==> src/rtl/bram_arb_pkg.sv <==
`default_nettype none
// +--------------------------------------------------------------------------+
// | Package  : bram_arb_pkg                                                  |
// | Purpose  : Shared types, constants and helpers for the two-port block    |
// |            RAM arbiter (port identifiers, arbitration modes, byte-enable |
// |            to bit-mask expansion).                                       |
// | Revision : 1.0 - initial release                                         |
// +--------------------------------------------------------------------------+
package bram_arb_pkg;

  // Identifies one of the two requesters.
  typedef logic port_id_t;

  localparam port_id_t PORT0 = 1'b0;
  localparam port_id_t PORT1 = 1'b1;

  // Arbitration modes.
  localparam logic ARB_RR    = 1'b0;
  localparam logic ARB_FIXED = 1'b1;

  // Widest byte-enable vector the strobe helper handles. Callers size-cast
  // the argument up and the result down to their own data width.
  localparam int BE_MAX = 64;

  // Expands each byte enable into eight identical mask bits.
  function automatic logic [8*BE_MAX-1:0] be_to_bitmask(input logic [BE_MAX-1:0] be);
    logic [8*BE_MAX-1:0] mask;
    mask = '0;
    for (int k = 0; k < BE_MAX; k++) begin
      mask[8*k +: 8] = {8{be[k]}};
    end
    return mask;
  endfunction

endpackage
`default_nettype wire

==> src/rtl/bram_port_arbiter_if.sv <==
`default_nettype none
// +--------------------------------------------------------------------------+
// | Interface: bram_port_arbiter_if                                          |
// | Purpose  : Bundles both requester ports and the RAM-side signals of the  |
// |            arbiter.                                                      |
// | Ports    : pN_req_valid/ready, pN_addr, pN_we, pN_be, pN_wdata,          |
// |            pN_rvalid, pN_rdata (N = 0,1); ram_cs, ram_addr, ram_we,      |
// |            ram_wstrb, ram_din, ram_dout, ram_ready.                      |
// |            slave  = arbiter view, master = requesters + RAM view.        |
// | Revision : 1.0 - initial release                                         |
// +--------------------------------------------------------------------------+
interface bram_port_arbiter_if #(
  parameter int DATA_WIDTH = 32,
  parameter int RAM_DEPTH  = 1024
);
  localparam int AW = $clog2(RAM_DEPTH);
  localparam int BW = DATA_WIDTH / 8;

  logic                  p0_req_valid;
  logic                  p0_req_ready;
  logic [AW-1:0]         p0_addr;
  logic                  p0_we;
  logic [BW-1:0]         p0_be;
  logic [DATA_WIDTH-1:0] p0_wdata;
  logic                  p0_rvalid;
  logic [DATA_WIDTH-1:0] p0_rdata;

  logic                  p1_req_valid;
  logic                  p1_req_ready;
  logic [AW-1:0]         p1_addr;
  logic                  p1_we;
  logic [BW-1:0]         p1_be;
  logic [DATA_WIDTH-1:0] p1_wdata;
  logic                  p1_rvalid;
  logic [DATA_WIDTH-1:0] p1_rdata;

  logic                  ram_cs;
  logic [AW-1:0]         ram_addr;
  logic                  ram_we;
  logic [DATA_WIDTH-1:0] ram_wstrb;
  logic [DATA_WIDTH-1:0] ram_din;
  logic [DATA_WIDTH-1:0] ram_dout;
  logic                  ram_ready;

  modport slave (
    input  p0_req_valid, p0_addr, p0_we, p0_be, p0_wdata,
    output p0_req_ready, p0_rvalid, p0_rdata,
    input  p1_req_valid, p1_addr, p1_we, p1_be, p1_wdata,
    output p1_req_ready, p1_rvalid, p1_rdata,
    output ram_cs, ram_addr, ram_we, ram_wstrb, ram_din,
    input  ram_dout, ram_ready
  );

  modport master (
    output p0_req_valid, p0_addr, p0_we, p0_be, p0_wdata,
    input  p0_req_ready, p0_rvalid, p0_rdata,
    output p1_req_valid, p1_addr, p1_we, p1_be, p1_wdata,
    input  p1_req_ready, p1_rvalid, p1_rdata,
    input  ram_cs, ram_addr, ram_we, ram_wstrb, ram_din,
    output ram_dout, ram_ready
  );

endinterface
`default_nettype wire

==> src/rtl/bram_rr_arb2.sv <==
`default_nettype none
// +--------------------------------------------------------------------------+
// | Module   : bram_rr_arb2                                                  |
// | Purpose  : Two-way grant logic, round-robin or fixed priority, with the  |
// |            last-grant history register.                                  |
// | Ports    : clk, rst      - clock, synchronous active-high reset          |
// |            req[1:0]      - request per port                              |
// |            advance       - a grant was consumed; record it               |
// |            mode          - ARB_RR or ARB_FIXED                           |
// |            gnt[1:0]      - one-hot grant (zero when no request)          |
// | Revision : 1.0 - initial release                                         |
// +--------------------------------------------------------------------------+
module bram_rr_arb2
  import bram_arb_pkg::*;
(
  input  logic       clk,
  input  logic       rst,
  input  logic [1:0] req,
  input  logic       advance,
  input  logic       mode,
  output logic [1:0] gnt
);

  port_id_t r_last_grant;

  // Resetting to port 1 makes port 0 the winner of the first contention.
  always_ff @(posedge clk) begin
    if (rst) begin
      r_last_grant <= PORT1;
    end else if (advance) begin
      r_last_grant <= gnt[1];
    end
  end

  always_comb begin
    gnt = req;
    if (req == 2'b11) begin
      if ((mode == ARB_FIXED) || (r_last_grant == PORT1)) begin
        gnt = 2'b01;
      end else begin
        gnt = 2'b10;
      end
    end
  end

endmodule
`default_nettype wire

==> src/rtl/bram_port_arbiter.sv <==
`default_nettype none
// +--------------------------------------------------------------------------+
// | Module   : bram_port_arbiter                                             |
// | Purpose  : Shares one single-port byte-writable block RAM between two    |
// |            requesters: per-cycle arbitration, byte-enable to bit-strobe  |
// |            expansion and routing of the 1-cycle-late read data.          |
// | Ports    : clk, rst - clock, synchronous active-high reset               |
// |            bus      - bram_port_arbiter_if.slave (both requester ports   |
// |                       and the RAM-side signals)                          |
// | Revision : 1.0 - initial release                                         |
// +--------------------------------------------------------------------------+
module bram_port_arbiter
  import bram_arb_pkg::*;
#(
  parameter int DATA_WIDTH = 32,
  parameter int RAM_DEPTH  = 1024,
  parameter int ARB_MODE   = 0
) (
  input  logic                      clk,
  input  logic                      rst,
  bram_port_arbiter_if.slave        bus
);

  localparam int   AW         = $clog2(RAM_DEPTH);
  localparam int   BW         = DATA_WIDTH / 8;
  localparam logic c_arb_mode = (ARB_MODE == 1) ? ARB_FIXED : ARB_RR;

  logic                  r_rst_q;
  logic                  r_rd_pend;
  port_id_t              r_rd_owner;

  logic                  w_open;
  logic                  w_accept;
  logic [1:0]            w_gnt;
  port_id_t              w_sel;
  logic [AW-1:0]         w_sel_addr;
  logic                  w_sel_we;
  logic [BW-1:0]         w_sel_be;
  logic [DATA_WIDTH-1:0] w_sel_wdata;
  logic                  w_rvalid0;
  logic                  w_rvalid1;

  bram_rr_arb2 u_arb (
    .clk     (clk),
    .rst     (rst),
    .req     ({bus.p1_req_valid, bus.p0_req_valid}),
    .advance (w_accept),
    .mode    (c_arb_mode),
    .gnt     (w_gnt)
  );

  // Acceptance is closed while reset is high and for the cycle right after,
  // so the requesters always see a quiet cycle when coming out of reset.
  assign w_open   = ~rst & ~r_rst_q;
  assign w_accept = (|w_gnt) & bus.ram_ready & w_open;
  assign w_sel    = w_gnt[1] ? PORT1 : PORT0;

  assign bus.p0_req_ready = w_gnt[0] & bus.ram_ready & w_open;
  assign bus.p1_req_ready = w_gnt[1] & bus.ram_ready & w_open;

  always_comb begin
    w_sel_addr  = bus.p0_addr;
    w_sel_we    = bus.p0_we;
    w_sel_be    = bus.p0_be;
    w_sel_wdata = bus.p0_wdata;
    if (w_sel == PORT1) begin
      w_sel_addr  = bus.p1_addr;
      w_sel_we    = bus.p1_we;
      w_sel_be    = bus.p1_be;
      w_sel_wdata = bus.p1_wdata;
    end
  end

  // RAM side is forced to zero whenever nothing is accepted.
  always_comb begin
    bus.ram_cs    = w_accept;
    bus.ram_addr  = '0;
    bus.ram_we    = 1'b0;
    bus.ram_din   = '0;
    bus.ram_wstrb = '0;
    if (w_accept) begin
      bus.ram_addr = w_sel_addr;
      bus.ram_we   = w_sel_we;
      bus.ram_din  = w_sel_wdata;
      if (w_sel_we) begin
        bus.ram_wstrb = DATA_WIDTH'(be_to_bitmask(BE_MAX'(w_sel_be)));
      end
    end
  end

  // Read response tracker: one outstanding read at most, since the RAM
  // answers exactly one cycle after the select.
  always_ff @(posedge clk) begin
    if (rst) begin
      r_rst_q    <= 1'b1;
      r_rd_pend  <= 1'b0;
      r_rd_owner <= PORT0;
    end else begin
      r_rst_q   <= 1'b0;
      r_rd_pend <= w_accept & ~w_sel_we;
      if (w_accept) begin
        r_rd_owner <= w_sel;
      end
    end
  end

  // Gating with rst discards a read accepted the cycle before reset.
  assign w_rvalid0 = r_rd_pend & ~rst & (r_rd_owner == PORT0);
  assign w_rvalid1 = r_rd_pend & ~rst & (r_rd_owner == PORT1);

  assign bus.p0_rvalid = w_rvalid0;
  assign bus.p1_rvalid = w_rvalid1;
  assign bus.p0_rdata  = w_rvalid0 ? bus.ram_dout : '0;
  assign bus.p1_rdata  = w_rvalid1 ? bus.ram_dout : '0;

endmodule
`default_nettype wire

==> src/flat_wrapper.sv <==
// flat-port wrapper written by rule: the top's interface ports become plain ports
module bram_port_arbiter_flat import bram_arb_pkg::*;
#(
  parameter int DATA_WIDTH = 32,
  parameter int RAM_DEPTH  = 1024,
  parameter int ARB_MODE   = 0
)
  (clk, rst, bus_p0_req_valid, bus_p0_addr, bus_p0_we, bus_p0_be, bus_p0_wdata, bus_p0_req_ready, bus_p0_rvalid, bus_p0_rdata, bus_p1_req_valid, bus_p1_addr, bus_p1_we, bus_p1_be, bus_p1_wdata, bus_p1_req_ready, bus_p1_rvalid, bus_p1_rdata, bus_ram_cs, bus_ram_addr, bus_ram_we, bus_ram_wstrb, bus_ram_din, bus_ram_dout, bus_ram_ready);
  bram_port_arbiter_if #(.DATA_WIDTH(DATA_WIDTH), .RAM_DEPTH(RAM_DEPTH)) bus_i ();
  input  logic clk;
  input  logic rst;
  input wire logic [$bits(bus_i.p0_req_valid)-1:0] bus_p0_req_valid;
  input wire logic [$bits(bus_i.p0_addr)-1:0] bus_p0_addr;
  input wire logic [$bits(bus_i.p0_we)-1:0] bus_p0_we;
  input wire logic [$bits(bus_i.p0_be)-1:0] bus_p0_be;
  input wire logic [$bits(bus_i.p0_wdata)-1:0] bus_p0_wdata;
  output wire logic [$bits(bus_i.p0_req_ready)-1:0] bus_p0_req_ready;
  output wire logic [$bits(bus_i.p0_rvalid)-1:0] bus_p0_rvalid;
  output wire logic [$bits(bus_i.p0_rdata)-1:0] bus_p0_rdata;
  input wire logic [$bits(bus_i.p1_req_valid)-1:0] bus_p1_req_valid;
  input wire logic [$bits(bus_i.p1_addr)-1:0] bus_p1_addr;
  input wire logic [$bits(bus_i.p1_we)-1:0] bus_p1_we;
  input wire logic [$bits(bus_i.p1_be)-1:0] bus_p1_be;
  input wire logic [$bits(bus_i.p1_wdata)-1:0] bus_p1_wdata;
  output wire logic [$bits(bus_i.p1_req_ready)-1:0] bus_p1_req_ready;
  output wire logic [$bits(bus_i.p1_rvalid)-1:0] bus_p1_rvalid;
  output wire logic [$bits(bus_i.p1_rdata)-1:0] bus_p1_rdata;
  output wire logic [$bits(bus_i.ram_cs)-1:0] bus_ram_cs;
  output wire logic [$bits(bus_i.ram_addr)-1:0] bus_ram_addr;
  output wire logic [$bits(bus_i.ram_we)-1:0] bus_ram_we;
  output wire logic [$bits(bus_i.ram_wstrb)-1:0] bus_ram_wstrb;
  output wire logic [$bits(bus_i.ram_din)-1:0] bus_ram_din;
  input wire logic [$bits(bus_i.ram_dout)-1:0] bus_ram_dout;
  input wire logic [$bits(bus_i.ram_ready)-1:0] bus_ram_ready;
  assign bus_i.p0_req_valid = bus_p0_req_valid;
  assign bus_i.p0_addr = bus_p0_addr;
  assign bus_i.p0_we = bus_p0_we;
  assign bus_i.p0_be = bus_p0_be;
  assign bus_i.p0_wdata = bus_p0_wdata;
  assign bus_p0_req_ready = bus_i.p0_req_ready;
  assign bus_p0_rvalid = bus_i.p0_rvalid;
  assign bus_p0_rdata = bus_i.p0_rdata;
  assign bus_i.p1_req_valid = bus_p1_req_valid;
  assign bus_i.p1_addr = bus_p1_addr;
  assign bus_i.p1_we = bus_p1_we;
  assign bus_i.p1_be = bus_p1_be;
  assign bus_i.p1_wdata = bus_p1_wdata;
  assign bus_p1_req_ready = bus_i.p1_req_ready;
  assign bus_p1_rvalid = bus_i.p1_rvalid;
  assign bus_p1_rdata = bus_i.p1_rdata;
  assign bus_ram_cs = bus_i.ram_cs;
  assign bus_ram_addr = bus_i.ram_addr;
  assign bus_ram_we = bus_i.ram_we;
  assign bus_ram_wstrb = bus_i.ram_wstrb;
  assign bus_ram_din = bus_i.ram_din;
  assign bus_i.ram_dout = bus_ram_dout;
  assign bus_i.ram_ready = bus_ram_ready;
  bram_port_arbiter #(.DATA_WIDTH(DATA_WIDTH), .RAM_DEPTH(RAM_DEPTH), .ARB_MODE(ARB_MODE)) u_core (.clk(clk), .rst(rst), .bus(bus_i));
endmodule
==> config.mk <==
export PLATFORM = asap7
export DESIGN_NAME = bram_port_arbiter_flat
export DESIGN_NICKNAME = d
export VERILOG_FILES = /design/src/rtl/bram_arb_pkg.sv /design/src/rtl/bram_port_arbiter_if.sv /design/src/rtl/bram_rr_arb2.sv /design/src/rtl/bram_port_arbiter.sv /design/src/flat_wrapper.sv
export SDC_FILE = /design/constraint.sdc
export NUM_CORES = 1
export LEC_CHECK = 0
export ABC_CLOCK_PERIOD_IN_PS = 480
export BUFFER_PORTS_ARGS = -buffer_cell BUFx2_ASAP7_75t_R
export CORE_MARGIN = 1
export CORE_UTILIZATION = 37
export CORNER = WC
export DETAILED_ROUTE_END_ITERATION = 16
export GPL_ROUTABILITY_DRIVEN = 1
export HOLD_SLACK_MARGIN = 8.0
export PLACE_DENSITY = 0.89
export SYNTH_ARGS = -nofsm -noshare
export SYNTH_HDL_FRONTEND = slang
export SYNTH_SLANG_ARGS = --single-unit
==> constraint.sdc <==
# times in ps, capacitances in fF
create_clock -name clk -period 480 [get_ports clk]
set_input_delay 0 -clock clk [delete_from_list [all_inputs] [get_ports clk]]
set_output_delay 0 -clock clk [all_outputs]
set_load 0.5 [all_outputs]
After elaboration in Yosys (flattened, before gate mapping) --
Cells that the tools add are included.
Cells by class: bitwise gates (word level) 15, equality and inequality tests 1, multiplexer cells 15, reduce and logical (&&, ||, !) cells 1
Operators by type and width (number):
- $mux W32 | 6
- $mux W10 | 2
- $and A1 B1 Y1 | 11
- $mux W1 | 4
- $mux W2 | 2
- $mux W4 | 1
- $not A1 Y1 | 4
- $eq A2 B2 Y1 const B | 1
- $reduce_or A2 Y1 | 1
Word-level totals: input port bits 131, output and inout bits 144, register bits 4, word-level logic and storage cells 36

Depth between registers and ports, before layout --
depth in word-level cells 6, depth in mapped cells 7

Cells and area by module --
From an unflattened synthesis, not the netlist that was laid out.
Unflattened totals: cells, all modules 282, area total of the unflattened synthesis 25.675 µm²
By module, submodules not included:
- bram_port_arbiter | seq. area each 0.875 µm², cells an instance 272, area an instance 24.553 µm², times used 1
- bram_rr_arb2 | seq. area each 0.292 µm², cells an instance 10, area an instance 1.123 µm², times used 1

Worst setup path before layout --
OpenSTA, ideal clock, no wires.
path type reg2out, start point reg u_core.u_arb.r_last_grant, end point out bus_ram_wstrb[10], setup slack 187.3 ps, arrival 292.7 ps, data required time 480.0 ps, buffers on the path 2, stages on the path, launching flop included 6, cell sequence DFFHQNx1 > OA21x2 > BUFx4f > AND3x1 > OA21x2 > BUFx2
Between the ends: word-level cells in the longest chain between the ends 6
Ends and longest elaborated chain:
- start: declaration | RTL line bram_rr_arb2.sv:24 | port_id_t r_last_grant;
- start signal: assignment | RTL line bram_rr_arb2.sv:31 | r_last_grant <= gnt[1];
- $mux W2 (*) | RTL line bram_rr_arb2.sv:38 | if ((mode == ARB_FIXED) || (r_last_grant == PORT1)) begin
- $mux W2 (*) | RTL line bram_rr_arb2.sv:37 | if (req == 2'b11) begin
- $mux W1 or $reduce_or A2 Y1 (tied branches) | RTL line bram_port_arbiter.sv:56, bram_port_arbiter.sv:55
- $mux W4, or another cell as far along | RTL line bram_port_arbiter.sv:66 | if (w_sel == PORT1) begin
- $mux W32 or $and A1 B1 Y1 (tied branches) | RTL line bram_port_arbiter.sv:85, bram_port_arbiter.sv:55
- $mux W32 (*) | RTL line bram_port_arbiter.sv:81 | if (w_accept) begin
- end: declaration | RTL line flat_wrapper.sv:31 | output wire logic [$bits(bus_i.ram_wstrb)-1:0] bus_ram_wstrb;
Mark *: on every way between the ends. The rest lies on a longest branch, timed or not.

Worst setup path after layout --
start point reg u_core.u_arb.r_last_grant, end point out bus_ram_din[5]
Between the ends: word-level cells in the longest chain between the ends 6
Ends and longest elaborated chain:
- $mux W2 (*) | RTL line bram_rr_arb2.sv:38
- $mux W2 (*) | RTL line bram_rr_arb2.sv:37
- $reduce_or A2 Y1 | RTL line bram_port_arbiter.sv:55 | assign w_accept = (|w_gnt) & bus.ram_ready & w_open;
- $and A1 B1 Y1 (2 in a row) | RTL line bram_port_arbiter.sv:55
- $mux W32 (*) | RTL line bram_port_arbiter.sv:81
- end: declaration | RTL line flat_wrapper.sv:32 | output wire logic [$bits(bus_i.ram_din)-1:0] bus_ram_din;
Marks and branches as above.

==> results.md <==
* Worst setup SP type: register
* Critical path depth at 5
* Starting Density at 0.3833
* Clock tree buffer depth at 2
* Syn_area_per_cell at approximately 0.093 sq um
* Seq pwr share at 0.147
* Power per cell area at between 1000 and 1500 mW/mm^2
* DIE WIDTH at slightly above 10 um
* Clock skew at around 2.2 ps
* Synth warn at 1
* I/O pin cnt at ~280
* Via/cell ratio at roughly 5.7
* # Post-CTS Setup Buffers at 0
* Gr usage total at 0.1094
* Pre-antenna DRT Iters at 3
* Syn Inst Count at roughly 280
* Max FO, Critical Path at 31
* Clk root buf: BUFx2
* PostCTS Resize Cnt at 0
* Slew HR at 0.4638
* Initial drt markers at 98
* Largest net degree at the start of global routing at a little under 50
* First-pass GRT wire length at 1.546 mm
* Via count at roughly 3.2k
* Reg clk slew, reported paths at ~15 ps
* Nets at about 650
* Full die area at 107.2 sq um
* Top post-synthesis cells by area: AND2x2 (51%), OA21x2 (19%), BUFx2 (12%)
* Clock share of power at 0.132
* Number of I/O port buffers at around 270
* P_int at around 0.000040 W
* Slew Viols, Final at 0
* WHS Path Cells at 3
* Sequential-to-total area share from yosys stat at 0.04517
* Residual DRC at 0
* Worst-path cell chain: OA21x2, BUFx2, AND2x2, OA21x2, BUFx2
* Crit path largest cell delay at about 110 ps
* # setup viols final at 0
* CTS tree: done
* TritonCTS Buffers at 3
* Place WS at ~77 ps
* Final Cycle Share at 0.9524
* Largest area contributor in the netlist: AND2x2
* Setup repair after global routing missed its margin: false
* Die height at between 10 and 15 um
* Critical register-to-register path startpoint: u_core.u_arb.r_last_grant
* Vias in the first global route at about 3.2k
* Worst-Skew Late Latency at 50 ps
* Share of post-route cells with drive strength above 1 at 0.9512
* Worst reg2reg path depth at 4
* Number of hold buffers added after cts at 3
* WL final at 1.024 mm
* Final hold violation count at 0
* Fmax at ~2.2 GHz
* GRT overflow at 0
* WL per Instance at 1.790 um
* Row count at 30
* Antenna Cells at 0
* Synthesized net count at between 400 and 500
* ANT nets after route at 0
* Crit path kind: register to output port
* CP endpoint kind: output port
* Switching pwr at 0.00001789 W
* Slowest-stage cell, CP: OA21x2
* Netlist Area Pre-Place at approximately 26 sq um
* Worst path arrival time at roughly 460 ps
* Maxcap violations at 0
* Hold Startpoint: rst
* Buffer and inverter count on the worst path at 2
* H-tree depth at 1
* Leakage at around 850 nW
* Setup_tns at 0 ps
* Status: completed
* Core area at between 60 and 70 sq um
* Yosys cell types at 18
* Max rail drop VDD at about 450 uV
* Clk sinks at 4
* Worst Tran Pin Value at between 150 and 200 ps
* CP startpoint: u_core.u_arb.r_last_grant
* Synth top area share at 0.5082
* Delay-heaviest family, CP: compound AO/OA/AOI/OAI gates
* Switching share of power at 0.3043
* Power share of the combinational group at 0.721
* Worst setup margin at 22.83 ps
* Flop2flop setup slack at slightly below 90 ps
* FF+latch count, synth at 4
* HP Class: input port to register
* Routability congestion estimate at about 0.6
* Critical Path RT at about 480 ps
* Post-DP HPWL at 917.6 um
* Synth-to-Final Area Change at 70.30%
* Tmin final at ~460 ps
registers in the layout, summed over array words and instances, names as in the netlist:
| signal | count |
|---|---|
| u_core.u_arb.r_last_grant | 1 |
| u_core.r_rd_pend | 1 |
| u_core.r_rst_q | 1 |
| u_core.r_rd_owner | 1 |
through the flow:
stage,util,hold WS (ps),cells,total power (W),cell area (sq um)
after global placement,0.6463,14.23,566,0.00005030,43.54
after CTS,0.6528,13.35,572,0.00005908,43.97
after global routing,0.6528,13.86,572,0.00006140,43.97
after detailed placement,0.6463,14.71,566,0.00005102,43.54
final,0.6528,14.15,572,0.00005879,43.97
after floorplan,-,-16.02,277,0.00003299,25.82
cells in the final DEF (no fill, tap or decap), drive strengths merged:
cell type	synthesis	layout
INV	5	5
AND2	150	150
DFFHQN	4	4
OA211	1	1
OAI21	2	2
AND3	12	12
OA21	47	47
BUF	50	285
NOR2	1	1
AO21	2	2
NAND2	2	2
AO32	1	1
Yosys cell counts:
master and n:
AND2x2 150, DFFHQNx1 4, OA21x2 47, BUFx3 2, AO21x1 2, NOR2x1 1, INVx2 1, INVx3 2
BUFx12f 3, AND3x1 11, BUFx4f 3, BUFx2 42, OAI21x1 2, INVx1 2, AO32x1 1, OA211x2 1
NAND2x1 2, AND3x4 1
worst paths after layout:
| kind | to |
|---|---|
| setup / recovery | bus_ram_din[5] |
| hold / removal | u_core.r_rst_q |
| setup reg to reg | u_core.u_arb.r_last_grant |
| hold reg to reg | u_core.r_rd_owner |
final cells by class:
cell class                 count  area (sq um)
inverter                       5        0.2916
fill                         397         23.39
multi-input combinational    218         19.99
tap                           60         1.750
timing repair buffer         282         20.56
clock buffer                   3        0.2187
sequential                     4         1.166
per-layer routing:
metal,wire length [um],track usage,vias to the layer above
M1,-,-,1314
M2,324,0.2056,1455
M3,428,0.2044,322
M4,154,0.06508,147
M5,117,0.06422,0
M6,0,0,0
M7,0,0,-
power groups by stage:
stage                       clock, W  combinational [W]  sequential (W)
after CTS                 0.00000780          0.0000427      0.00000862
final                     0.00000776          0.0000424      0.00000862
after global placement             0          0.0000415      0.00000876
after global routing      0.00000829          0.0000445      0.00000863
after detailed placement           0          0.0000422      0.00000878
after floorplan                    0          0.0000242      0.00000874
cell families after synthesis:
logic type | after synthesis | share of synthesized area
buf+inv | 55 | 0.1807
flops | 4 | 0.04517
simple gates | 165 | 0.5635
compound gates | 53 | 0.2106
worst reg2reg max path: cells and delay by family (launching register included):
kind	cells	stage delay, ps
AOI/OAI and AO/OA	2	130
DFF	1	101
and+or+nand+nor	1	51
buffers and inverters	1	92
Note: power is estimated with default switching activity, not from simulation.
